--- config.mk ---
export PLATFORM = asap7
export DESIGN_NAME = reservoir_dispatcher
export DESIGN_NICKNAME = d
export VERILOG_FILES = /design/src/rtl/reservoir_pkg.sv /design/src/rtl/reservoir_dispatcher_shortfall_acc.sv /design/src/rtl/reservoir_dispatcher.sv
export SDC_FILE = /design/constraint.sdc
export NUM_CORES = 1
export LEC_CHECK = 0
export ABC_AREA = 1
export BUFFER_PORTS_ARGS = -buffer_cell BUFx2_ASAP7_75t_R
export CORE_UTILIZATION = 50
export CORNER = TC
export DETAILED_ROUTE_END_ITERATION = 6
export MAX_ROUTING_LAYER = M5
export PLACE_DENSITY = 0.72
export SYNTH_ARGS = -nofsm -noshare
export SYNTH_HDL_FRONTEND = slang
export SYNTH_SLANG_ARGS = --single-unit
--- constraint.sdc ---
# times in ps, capacitances in fF
create_clock -name clk -period 550 [get_ports clk]
set_input_delay 55 -clock clk [delete_from_list [all_inputs] [get_ports clk]]
set_output_delay 55 -clock clk [all_outputs]
set_load 2 [all_outputs]
--- src/rtl/reservoir_pkg.sv ---
// ============================================================================
//  Package     : reservoir_pkg
//  Description : Mode encodings, default thresholds and a saturating-add
//                helper shared by the reservoir dispatcher and its benches.
//  Revision    : 1.0 - initial release
// ============================================================================
`default_nettype none

package reservoir_pkg;

  // Policy states; the numeric values are visible on the mode output.
  typedef enum logic [1:0] {
    NORMAL   = 2'd0,
    CONSERVE = 2'd1,
    DROUGHT  = 2'd2,
    SPILL    = 2'd3
  } mode_e;

  // Default thresholds.
  localparam logic [7:0] DRY_LEVEL_DEF    = 8'd8;
  localparam logic [7:0] LOW_LEVEL_DEF    = 8'd32;
  localparam logic [7:0] HYST_DEF         = 8'd8;
  localparam logic [7:0] HIGH_LEVEL_DEF   = 8'd200;
  localparam logic [7:0] SPILL_REQ_DEF    = 8'd64;
  localparam logic [7:0] PAYBACK_DEF      = 8'd8;
  localparam int         ALARM_CYCLES_DEF = 8;

  // 8-bit add that clamps at 255 instead of wrapping.
  function automatic logic [7:0] sat_add8(input logic [7:0] a, input logic [7:0] b);
    logic [8:0] sum;
    sum = {1'b0, a} + {1'b0, b};
    return sum[8] ? 8'hFF : sum[7:0];
  endfunction

endpackage : reservoir_pkg

`default_nettype wire

--- src/rtl/reservoir_dispatcher_shortfall_acc.sv ---
// ============================================================================
//  Module      : shortfall_acc
//  Description : 16-bit accumulator of unmet energy. Adds (load - electric)
//                when generation falls short, subtracts the surplus otherwise;
//                clamps at 0xFFFF and at 0.
//  Revision    : 1.0 - initial release
// ============================================================================
`default_nettype none

module shortfall_acc (
  input  logic        clk,
  input  logic        rst,
  input  logic        en,
  input  logic [7:0]  load,
  input  logic [7:0]  electric,
  output logic [15:0] shortfall
);

  logic [15:0] shortfall_q;
  logic [15:0] shortfall_d;
  logic [16:0] w_sum;
  logic [7:0]  w_deficit;
  logic [7:0]  w_surplus;

  // Next accumulator value; only one of deficit/surplus is meaningful per cycle.
  always_comb begin
    w_deficit   = load - electric;
    w_surplus   = electric - load;
    w_sum       = {1'b0, shortfall_q} + {9'd0, w_deficit};
    shortfall_d = shortfall_q;
    if (en) begin
      if (electric < load) begin
        shortfall_d = w_sum[16] ? 16'hFFFF : w_sum[15:0];
      end else if (shortfall_q < {8'd0, w_surplus}) begin
        shortfall_d = 16'd0;
      end else begin
        shortfall_d = shortfall_q - {8'd0, w_surplus};
      end
    end
  end

  // Accumulator register with asynchronous active-low clear.
  always_ff @(posedge clk or negedge rst) begin
    if (!rst) begin
      shortfall_q <= 16'd0;
    end else begin
      shortfall_q <= shortfall_d;
    end
  end

  assign shortfall = shortfall_q;

endmodule : shortfall_acc

`default_nettype wire

--- src/rtl/reservoir_dispatcher.sv ---
// ============================================================================
//  Module      : reservoir_dispatcher
//  Description : Converts grid load into a registered release request whose
//                policy (NORMAL/CONSERVE/DROUGHT/SPILL) follows the reservoir
//                level, tracks unmet energy, and flags prolonged drought.
//  Config      : RESERVOIR_DISPATCH_ALARM_EN - compiles in the drought alarm
//                counter; when undefined alarm is tied to 0.
//  Revision    : 1.0 - initial release
// ============================================================================
`default_nettype none

module reservoir_dispatcher
  import reservoir_pkg::*;
#(
  parameter logic [7:0] DRY_LEVEL    = DRY_LEVEL_DEF,
  parameter logic [7:0] LOW_LEVEL    = LOW_LEVEL_DEF,
  parameter logic [7:0] HYST         = HYST_DEF,
  parameter logic [7:0] HIGH_LEVEL   = HIGH_LEVEL_DEF,
  parameter logic [7:0] SPILL_REQ    = SPILL_REQ_DEF,
  parameter logic [7:0] PAYBACK      = PAYBACK_DEF,
  parameter int         ALARM_CYCLES = ALARM_CYCLES_DEF
) (
  input  logic        clk,
  input  logic        rst,
  input  logic [7:0]  load,
  input  logic        load_valid,
  input  logic [7:0]  now,
  input  logic [7:0]  out,
  input  logic [7:0]  electric,
  output logic [7:0]  req,
  output logic [1:0]  mode,
  output logic [15:0] shortfall,
  output logic        alarm
);

  // Level at which CONSERVE is released; 9 bits so LOW_LEVEL + HYST cannot wrap.
  localparam logic [8:0] LEAVE_LEVEL = {1'b0, LOW_LEVEL} + {1'b0, HYST};

  mode_e      mode_q;
  mode_e      mode_d;
  logic [7:0] req_q;
  logic [7:0] req_d;
  logic [7:0] w_payback;

  // The released-water feedback is observed only; it does not steer policy.
  logic unused_out;
  assign unused_out = ^out;

  // Policy next state, in priority order: drought, spill, conserve, hysteresis.
  always_comb begin
    mode_d = NORMAL;
    if (now < DRY_LEVEL) begin
      mode_d = DROUGHT;
    end else if (now > HIGH_LEVEL) begin
      mode_d = SPILL;
    end else if (now < LOW_LEVEL) begin
      mode_d = CONSERVE;
    end else if ((mode_q == CONSERVE) && ({1'b0, now} < LEAVE_LEVEL)) begin
      mode_d = CONSERVE;
    end
  end

  // Request for the state being entered; payback uses the pre-edge shortfall.
  always_comb begin
    w_payback = (shortfall != 16'd0) ? PAYBACK : 8'd0;
    req_d     = req_q;
    if (mode_d == DROUGHT) begin
      req_d = 8'd0;
    end else if (load_valid) begin
      case (mode_d)
        NORMAL:   req_d = sat_add8(load, w_payback);
        CONSERVE: req_d = load >> 1;
        SPILL:    req_d = (load < SPILL_REQ) ? SPILL_REQ : load;
        default:  req_d = 8'd0;
      endcase
    end
  end

  // Policy state and request registers.
  always_ff @(posedge clk or negedge rst) begin
    if (!rst) begin
      mode_q <= NORMAL;
      req_q  <= 8'd0;
    end else begin
      mode_q <= mode_d;
      req_q  <= req_d;
    end
  end

  assign mode = mode_q;
  assign req  = req_q;

  shortfall_acc u_shortfall_acc (
    .clk       (clk),
    .rst       (rst),
    .en        (load_valid),
    .load      (load),
    .electric  (electric),
    .shortfall (shortfall)
  );

`ifdef RESERVOIR_DISPATCH_ALARM_EN
  localparam int CNT_W = $clog2(ALARM_CYCLES + 1);
  localparam logic [CNT_W-1:0] CNT_MAX = CNT_W'(ALARM_CYCLES);

  logic [CNT_W-1:0] cnt_q;

  // Consecutive-drought counter; saturates at the alarm threshold, clears on exit.
  always_ff @(posedge clk or negedge rst) begin
    if (!rst) begin
      cnt_q <= '0;
    end else if (mode_d != DROUGHT) begin
      cnt_q <= '0;
    end else if (cnt_q != CNT_MAX) begin
      cnt_q <= cnt_q + 1'b1;
    end
  end

  assign alarm = (cnt_q == CNT_MAX);
`else
  logic [7:0] unused_alarm_cfg;
  assign unused_alarm_cfg = 8'(ALARM_CYCLES);
  assign alarm = 1'b0;
`endif

endmodule : reservoir_dispatcher

`default_nettype wire
==> PnR_summary.wiki, run 1 <==
{| class="wikitable"
! Metric !! Value
|-
| Cell leakage power || 41.2 nW
|-
| Initial Util || 0.508
|-
| Top area cells in the synthesized netlist || DFFASRHQNx1 17%, AOI21x1 13%, OAI21x1 10%, NOR2x1 10%, NAND2x1 7.4%
|-
| Max cap viols || 0
|-
| Maximum number of pins on one net before global-route repair || 27
|-
| Post-synthesis cell type with the largest combined area || DFFASRHQNx1
|-
| Clock Skews || 3.47 ps
|-
| Count of mapped cells out of synthesis || 504
|-
| Status || complete, no violations
|-
| Clock tree buffer depth || 2
|-
| Max frequency || 2.06 GHz
|-
| Global-route wire length before repair || 1.97 mm
|-
| Setup slack of the critical path after layout || 64.0 ps
|-
| Post-synth ARST share || 1.00
|-
| Number of library cell types mapped by synthesis || 40
|-
| Remaining global-route overflow || 0
|-
| Highest-count cells in the layout ignoring fill and taps || 73 x INVx1, 66 x NOR2x1, 61 x AOI21x1
|-
| Wire length per cell || 1.79 µm
|-
| Pin slew with the least headroom to its limit || 122 ps
|-
| Area enclosed by the die boundary || 160 µm²
|-
| Number of filler instances in the final layout || 624
|-
| Clk sink count || 26
|-
| DP Worst Slack || 8.06 ps
|-
| Worst IR drop on VDD || 3.77 mV
|-
| Sequential element share of the synthesized area || 0.173
|-
| Unrepaired setup endpoints after global routing || no
|-
| Count of buffers from port buffering || 52
|-
| Clock tree from TritonCTS || built
|-
| Chip width || 12.7 µm
|-
| Initial DRC Count || 42
|-
| Cell area power density || 8020 mW/mm²
|-
| Total length of routed wires || 1.17 mm
|-
| Detail-routed via count per cell || 6.78
|-
| FF+latch count, synth || 26
|-
| Smallest hold slack || 13.8 ps
|-
| Ys flop type || DFFASRHQNx1
|-
| Total negative slack for setup checks || 0 ps
|-
| CTS clock-pin slew for the worst setup and hold paths || 28 ps
|-
| Post-layout power || 512 µW
|-
| Area of the mapped netlist || 56.9 µm²
|-
| Antenna cells || 0
|-
| DR vias || 4438
|-
| Multi-input combinational cell area || 42.0 µm²
|-
| Total track usage || 0.118
|-
| Synth top area share || 0.173
|-
| Fraction of final layout cells with drive strength greater than 1 || 0.250
|-
| Number of antenna-violating nets in the routed design || 0
|-
| Arrival time of the worst setup path || 537 ps
|-
| Height of the chip || 12.7 µm
|-
| Number of nets in the finished design || 619
|-
| Worst min-delay path category || in2async
|-
| Setup-violating endpoint count in the final report || 0
|-
| Required time at the endpoint of the critical path || 601 ps
|-
| Startpoint type of the worst setup path || input port
|-
| Ports placed on the boundary || 62
|-
| Library cell used as clock root buffer || BUFx4
|-
| Period Utilization, post-route || 0.884
|-
| Detailed-placement wirelength estimate || 1.01 mm
|-
| Max_slew headroom || 0.619
|-
| Most frequent standard cell in the layout excluding fill and tap cells || INVx1
|-
| Iteration count of the initial detailed-routing pass || 3
|-
| Post-CTS setup buffer count || 0
|-
| Number of buffers created by CTS || 3
|-
| Placer's final routability congestion estimate || 0.623
|-
| Hold_buf cts || 0
|-
| Post-detailed-route DRC marker count || 0
|-
| Endpoint type of the worst setup path || flop
|-
| Number of global-route vias before repair || 4271
|-
| Post-CTS sizing || 0
|-
| Number of placement rows || 39
|-
| Core Box Area || 112 µm²
|-
| Area occupied by registers || 9.86 µm²
|-
| H-tree level count || 1
|-
| Synth Warn # || 1
|-
| Highest fanout seen on the critical path || 7
|-
| Final hold vios || 0
|-
| Clock Latency Late Sink || 56 ps
|-
| Layout overhead on the synthesized area || 12.2%
|-
| Final Slew Violations || 0
|-
| Worst Setup Path Type || in2reg
|-
| Average size of a mapped cell || 0.113 µm²
|-
| Post-route minimum period || 486 ps
|}
-- cell families (layout without fill, tap and decap cells) --
logic type / after synthesis / after routing / share of synthesized area
flops: 26 / 26 / 0.173
other cells: 2 / 27 / 0.00154
fa+ha+maj: 7 / 7 / 0.0238
buf+inv: 96 / 144 / 0.0871
compound gates: 161 / 161 / 0.326
xor+xnor: 21 / 21 / 0.0592
simple gates: 191 / 191 / 0.329
-- cell usage after synthesis (6+ instances only) --
master	count
INVx1	73
NOR2x1	66
AOI21x1	61
OAI21x1	50
NAND2x1	48
DFFASRHQNx1	26
AND2x2	25
AO21x1	22
XOR2x2	18
NAND3x1	16
BUFx2	10
AND3x1	9
OA21x2	8
OAI22x1	8
OR3x1	8
INVx2	7
FAx1	6
-- critical path: stages --
cell     delay, ps
BUFx2           17
INVx1           10
NOR2x1          15
FAx1            93
FAx1            51
NOR2x1          18
INVx1           16
AND2x2          24
NOR2x1          13
FAx1            42
OAI21x1         18
AOI21x1         20
OAI21x1         33
INVx4           18
NOR2x2          18
NAND2x2         25
AND2x4          32
AOI21x1         12
-- metal layers --
metal	wire length [µm]	GRT usage
M7	0	-
M6	0	-
M5	12	0.00710
M4	76	0.0184
M3	630	0.203
M2	454	0.208
-- report_power, final --
group | internal [mW] | switching (mW)
logic | 0.151 | 0.226
clock network | 0.0108 | 0.0183
registers | 0.0744 | 0.0316
total | 0.236 | 0.276
-- final timing paths --
path	from	to	slack, ps	depth (start not counted)
max	electric[0]	u_shortfall_acc.shortfall[9]	64	18
min	rst	u_shortfall_acc.shortfall[4]	14	1
max reg2reg	u_shortfall_acc.shortfall[1]	u_shortfall_acc.shortfall[9]	105	15
min reg2reg	u_shortfall_acc.shortfall[1]	u_shortfall_acc.shortfall[1]	65	1
max in group asynchronous	rst	u_shortfall_acc.shortfall[10]	509	1
min in group clk	load[3]	req[3]	30	3
-- registers in the layout, summed over array words and instances, names as in the netlist --
name                       cells
u_shortfall_acc.shortfall     16
req                            8
mode                           2
-- metrics by stage --
step,area [µm²],cells,utilization
2_1_floorplan,58.0,529,-
3_3_place_gp,63.4,651,0.566
3_5_place_dp,63.4,651,0.566
4_1_cts,63.8,655,0.570
5_1_grt,63.8,655,0.570
6_report,63.8,655,0.570
-- cell type report --
| type | instances | area share |
|---|---|---|
| Clock buffer | 3 | 0.00480 |
| Inverter | 82 | 0.0589 |
| Timing Repair Buffer | 58 | 0.0685 |
| Tap cell | 78 | 0.0356 |
| Sequential cell | 26 | 0.154 |
| Tie cell | 27 | 0.0185 |
| Clock inverter | 1 | 0.00114 |
| Multi-Input combinational cell | 380 | 0.658 |
No activity file was read; power rests on OpenSTA's default activity.
==> run 2: changes to the inputs <==
CORE_ASPECT_RATIO = 1.1   (was not set)
==> PnR_summary.wiki, run 2 (same netlist as run 1, synthesis figures left out) <==
{| class="wikitable"
! Metric !! Value
|-
| Largest register FFs || 16
|-
| Post-route minimum period || 474 ps
|-
| M4 layer wire length in the routed design || 60 µm
|-
| Required time at the endpoint of the critical path || 602 ps
|-
| Number of buffers created by CTS || 3
|-
| Height of the chip || 13.2 µm
|-
| Non-Filler Instances || 659
|-
| Final hold vios || 0
|-
| Remaining global-route overflow || 0
|-
| Endpoint type of the worst setup path || flop
|-
| Iteration count of the initial detailed-routing pass || 4
|-
| Internal cell power || 240 µW
|-
| Highest-count cells in the layout ignoring fill and taps || 73 x INVx1, 66 x NOR2x1, 61 x AOI21x1
|-
| Detailed-placement wirelength estimate || 1.01 mm
|-
| Clock Skews || 4.00 ps
|-
| Crit path max-delay cell type || FAx1
|-
| Cell area power density || 8030 mW/mm²
|-
| Unrepaired setup endpoints after global routing || no
|-
| Post-CTS setup buffer count || 0
|-
| Post-route M2 wirelength || 433 µm
|-
| Chip width || 12.2 µm
|-
| Post-CTS sizing || 0
|-
| M3 wire length || 643 µm
|-
| Post-layout power || 513 µW
|-
| Worst-path cell chain || BUFx2, INVx1, NOR2x1, FAx1, FAx1, NOR2x1, INVx1, AND2x2, NOR2x1, FAx1, OAI21x1, AOI21x1, OAI21x1, INVx4, NOR2x2, NAND2x2, AND2x4, AOI21x1
|-
| Worst Setup Path Type || in2reg
|-
| Clock tree from TritonCTS || built
|-
| Multi-input combinational cell area || 42.0 µm²
|-
| Final Slew Violations || 0
|-
| Setup slack of the critical path after layout || 76.3 ps
|-
| Ports placed on the boundary || 62
|-
| Proportion of power drawn by flip-flops and latches || 0.206
|-
| Initial Util || 0.509
|-
| Wire length per cell || 1.76 µm
|-
| Number of global-route vias before repair || 4169
|-
| Finished Cell Area || 64.0 µm²
|-
| Post-placement cell area || 63.5 µm²
|-
| Sw frac || 0.532
|-
| Arrival time of the worst setup path || 526 ps
|-
| Number of filler instances in the final layout || 650
|-
| Number of antenna-violating nets in the routed design || 0
|-
| Count of buffers from port buffering || 52
|-
| Max frequency || 2.11 GHz
|-
| Post-detailed-route DRC marker count || 0
|-
| Total track usage || 0.117
|-
| Maximum single-stage delay on the critical path || 91 ps
|-
| CTS clock-pin slew for the worst setup and hold paths || 30 ps
|-
| Worst min-delay path category || in2async
|-
| Global-route wire length before repair || 1.94 mm
|-
| Period Utilization, post-route || 0.861
|-
| Core Box Area || 112 µm²
|-
| Fraction of final layout cells with drive strength greater than 1 || 0.250
|-
| DP Worst Slack || 13.2 ps
|-
| Net Switching || 273 µW
|-
| Antenna cells || 0
|-
| Clk network pwr share || 0.067
|-
| Area enclosed by the die boundary || 160 µm²
|-
| Worst IR drop on VDD || 2.81 mV
|-
| Placer's final routability congestion estimate || 0.611
|-
| Total negative slack for setup checks || 0 ps
|-
| Post-placement cell count || 655
|-
| Most frequent standard cell in the layout excluding fill and tap cells || INVx1
|-
| Maximum number of pins on one net before global-route repair || 27
|-
| Pin slew with the least headroom to its limit || 124 ps
|-
| Highest fanout seen on the critical path || 7
|-
| Detail-routed via count per cell || 6.59
|-
| H-tree level count || 1
|-
| Area occupied by registers || 9.86 µm²
|-
| Status || complete, no violations
|-
| Clk sink count || 26
|-
| Setup-violating endpoint count in the final report || 0
|-
| Max cap viols || 0
|-
| Clock tree buffer depth || 2
|-
| DR vias || 4346
|-
| Clock Latency Late Sink || 56 ps
|-
| Cell leakage power || 41.3 nW
|-
| Combinational fraction of design power || 0.728
|-
| Max_slew headroom || 0.612
|-
| Total length of routed wires || 1.16 mm
|-
| Hold_buf cts || 0
|-
| Library cell used as clock root buffer || BUFx4
|-
| Number of placement rows || 41
|-
| Layout overhead on the synthesized area || 12.5%
|-
| Initial DRC Count || 84
|-
| Number of nets in the finished design || 619
|-
| Startpoint type of the worst setup path || input port
|}
-- run 2: cell count changes in the layout (fill, tap and decap cells not counted) --
cell    change
BUFx3       +1
INVx3       -1
BUFx6f      -1
BUFx8       +1
-- run 2: power by group through the flow --
stage / Combinational (mW) / Clock [mW] / Sequential (mW)
3_3_place_gp: 0.370 / 0 / 0.107
6_report: 0.374 / 0.0343 / 0.106
4_1_cts: 0.375 / 0.0349 / 0.106
3_5_place_dp: 0.374 / 0 / 0.107
2_1_floorplan: 0.340 / 0 / 0.0892
5_1_grt: 0.393 / 0.0367 / 0.107
-- run 2: critical path, delay by kind of cell --
kind            cells  cell delay (ps)
fa+ha+maj           3              180
simple gates        7              142
compound gates      4               82
buf+inv             4               60
-- run 2: final cells by class --
type	count	area share
multi-input cells	380	0.656
flip-flops and latches	26	0.154
repair buffers	58	0.0675
inverters	82	0.0588
well taps	82	0.0374
tie cells	27	0.0185
clock buffers	4	0.00752
-- run 2: metrics by stage --
step                      hold slack, ps   util
after floorplan                     33.8      -
after global placement              63.0  0.568
after detailed placement            64.2  0.568
after CTS                           14.4  0.572
after global routing                13.9  0.572
final                               11.9  0.572
-- run 2: path summary, 6_finish.rpt --
kind | from | to | slack (ps) | cells after the start
hold / removal | rst | u_shortfall_acc.shortfall[5] | 12 | 1
setup / recovery | electric[0] | u_shortfall_acc.shortfall[12] | 76 | 18
hold reg to reg | u_shortfall_acc.shortfall[1] | u_shortfall_acc.shortfall[1] | 64 | 1
max in group asynchronous | rst | u_shortfall_acc.shortfall[2] | 509 | 1
setup reg to reg | u_shortfall_acc.shortfall[1] | u_shortfall_acc.shortfall[12] | 112 | 16
min in group clk | load[3] | req[3] | 31 | 3
-- run 2: metal layers --
layer / vias to the layer above / track usage / part of all wire
M1: 1752 / - / -
M2: 2393 / 0.195 / 0.37
M3: 170 / 0.210 / 0.56
M4: 31 / 0.0131 / 0.052
M5: 0 / 0.0111 / 0.017
M6: 0 / - / 0
M7: - / - / 0
==> run 3: changes to the inputs <==
ABC_AREA = not set   (was 1)
PLACE_DENSITY = not set   (was 0.72)
PLACE_DENSITY_LB_ADDON = 0.2   (was not set)
==> PnR_summary.wiki, run 3 <==
{| class="wikitable"
! Metric !! Value
|-
| Maximum number of pins on one net before global-route repair || 27
|-
| Hold_buf cts || 0
|-
| Synth top area share || 0.180
|-
| Max cap viols || 0
|-
| Combinational fraction of design power || 0.723
|-
| Average size of a mapped cell || 0.121 µm²
|-
| Global-route wire length before repair || 2.00 mm
|-
| Period Utilization, post-route || 0.923
|-
| Fraction of final layout cells with drive strength greater than 1 || 0.359
|-
| Worst IR drop on VDD || 3.24 mV
|-
| Initial Util || 0.509
|-
| Most frequent cell after synthesis || INVx1
|-
| Number of cells on the worst reg-to-reg path || 14
|-
| Post-CTS setup buffer count || 0
|-
| Arrival time of the worst setup path || 548 ps
|-
| Chip width || 12.0 µm
|-
| Status || complete, no violations
|-
| Detail-routed via count per cell || 7.68
|-
| Finished Cell Area || 61.4 µm²
|-
| Iteration count of the initial detailed-routing pass || 4
|-
| Placer's final routability congestion estimate || 0.636
|-
| Post-synth ARST share || 1.00
|-
| Detailed-placement wirelength estimate || 1.03 mm
|-
| Number of nets in the finished design || 560
|-
| Maximum single-stage delay on the critical path || 71 ps
|-
| Wire length per cell || 2.09 µm
|-
| Total length of routed wires || 1.25 mm
|-
| Core Box Area || 107 µm²
|-
| Required time at the endpoint of the critical path || 590 ps
|-
| Clock tree buffer depth || 2
|-
| Count of mapped cells out of synthesis || 451
|-
| Layout overhead on the synthesized area || 12.4%
|-
| Post-synthesis cell type with the largest combined area || DFFASRHQNx1
|-
| Post-route minimum period || 508 ps
|-
| FF+latch count, synth || 26
|-
| Count of buffers from port buffering || 52
|-
| Post-layout power || 522 µW
|-
| Ys flop type || DFFASRHQNx1
|-
| Clock tree from TritonCTS || built
|-
| Crit path max-delay cell type || FAx1
|-
| Proportion of power drawn by flip-flops and latches || 0.212
|-
| Initial DRC Count || 115
|-
| Library cell used as clock root buffer || BUFx4
|-
| Clk sink count || 26
|-
| Number of global-route vias before repair || 4289
|-
| Start of the worst register-to-register path || u_shortfall_acc.shortfall[0]
|-
| Post-CTS sizing || 0
|-
| Smallest hold slack || 10.8 ps
|-
| Remaining global-route overflow || 0
|-
| Post-detailed-route DRC marker count || 0
|-
| Post-placement cell area || 60.9 µm²
|-
| Cell area power density || 8500 mW/mm²
|-
| Worst Setup Path Type || in2reg
|-
| Most frequent standard cell in the layout excluding fill and tap cells || BUFx2
|-
| Antenna cells || 0
|-
| Largest register FFs || 16
|-
| Net Switching || 245 µW
|-
| Number of antenna-violating nets in the routed design || 0
|-
| Worst-path cell chain || BUFx2, INVx1, AND2x2, FAx1, FAx1, MAJx2, INVx1, FAx1, OA31x2, OA211x2, OR4x1, AND3x2, BUFx6f, OR5x1, AND5x1, OR4x1
|-
| Highest fanout seen on the critical path || 10
|-
| Number of buffers created by CTS || 3
|-
| Top area cells in the synthesized netlist || DFFASRHQNx1 18%, XNOR2x2 6.5%, NAND2x1 5.3%, AO21x1 4.8%, AO221x1 4.0%
|-
| Sw frac || 0.470
|-
| Setup-violating endpoint count in the final report || 0
|-
| Unrepaired setup endpoints after global routing || no
|-
| CTS clock-pin slew for the worst setup and hold paths || 29 ps
|-
| Pin slew with the least headroom to its limit || 132 ps
|-
| Highest-count cells in the layout ignoring fill and taps || 52 x BUFx2, 48 x INVx1, 33 x NAND2x1
|-
| Internal cell power || 277 µW
|-
| Height of the chip || 13.0 µm
|-
| Cell mode on critical path || FAx1
|-
| Leading cell types by count after synthesis || 48 x INVx1, 33 x NAND2x1, 30 x AO21x1
|-
| Max frequency || 1.97 GHz
|-
| Number of placement rows || 40
|-
| Startpoint type of the worst setup path || input port
|-
| Clk network pwr share || 0.065
|-
| Max_slew headroom || 0.589
|-
| Area enclosed by the die boundary || 155 µm²
|-
| DR vias || 4594
|-
| Total track usage || 0.129
|-
| Endpoint type of the worst setup path || flop
|-
| Clock Latency Late Sink || 55 ps
|-
| Synth Warn # || 1
|-
| Sequential element share of the synthesized area || 0.180
|-
| Ports placed on the boundary || 62
|-
| Area of the mapped netlist || 54.6 µm²
|-
| Timing startpoint of the critical path || load[0]
|-
| Cell leakage power || 40.9 nW
|-
| Number of library cell types mapped by synthesis || 43
|-
| Clock Skews || 3.41 ps
|-
| Final Slew Violations || 0
|-
| Worst min-delay path category || in2async
|-
| Final hold vios || 0
|-
| H-tree level count || 1
|}
==> run 3: changes by cell type after synthesis, sizes merged, moves of 17 or more <==
cell	change
NOR2	-59
XNOR2	+19
NAND3	-17
INV	-31
OAI21	-33
AOI21	-47
==> run 3: worst max-delay path: cells and delay by family <==
| kind | cells | cell delay, ps |
|---|---|---|
| buf+inv | 4 | 69 |
| simple gates | 6 | 154 |
| fa+ha+maj | 4 | 194 |
| compound gates | 2 | 72 |
==> run 3: layout make-up <==
cell class | count | area [µm²]
clock buffers | 4 | 0.481
fillers | 606 | 45.9
inverters | 51 | 2.27
multi-input cells | 349 | 40.6
flip-flops and latches | 26 | 9.86
well taps | 80 | 2.33
tie cells | 27 | 1.18
repair buffers | 61 | 4.69
==> run 3: logic make-up after synthesis <==
kind of cell	synth area share
AND/OR/NAND/NOR	0.274
AO/OA/AOI/OAI	0.344
buffers and inverters	0.0755
flip-flops	0.180
XOR/XNOR	0.0734
adder cells (fa/ha/maj)	0.0512
other	0.00160
==> run 3: through the flow <==
step	std cells	setup TNS, ps	setup slack [ps]	utilization
after floorplan	476	0	13.6	-
after global placement	594	-24.5	-7.53	0.568
after detailed placement	594	-154	-18.9	0.568
after CTS	598	0	42.9	0.572
after global routing	598	0	27.1	0.572
final	598	0	42.4	0.572
==> run 3: routing by layer <==
layer	up-vias	wire length, µm	global-route usage
M1	1748	-	-
M2	2538	442	0.215
M3	273	692	0.233
M4	35	91	0.0143
M5	0	24	0.0111
M6	0	0	-
M7	-	0	-
==> run 3: path summary, 6_finish.rpt <==
| path | endpoint | slack [ps] |
|---|---|---|
| worst max-delay path | u_shortfall_acc.shortfall[10] | 42 |
| worst min-delay path | u_shortfall_acc.shortfall[11] | 11 |
| worst max register to register | u_shortfall_acc.shortfall[10] | 59 |
| worst min register to register | req[6] | 56 |
| max in group asynchronous | req[3] | 507 |
| min in group clk | mode[1] | 20 |
==> run 3: power groups by stage <==
stage	clock network, mW	logic (mW)	registers, mW
floorplan	0	0.337	0.0921
global placement	0	0.373	0.112
detailed placement	0	0.376	0.112
CTS	0.0344	0.376	0.110
global route	0.0358	0.393	0.113
finish	0.0339	0.377	0.111
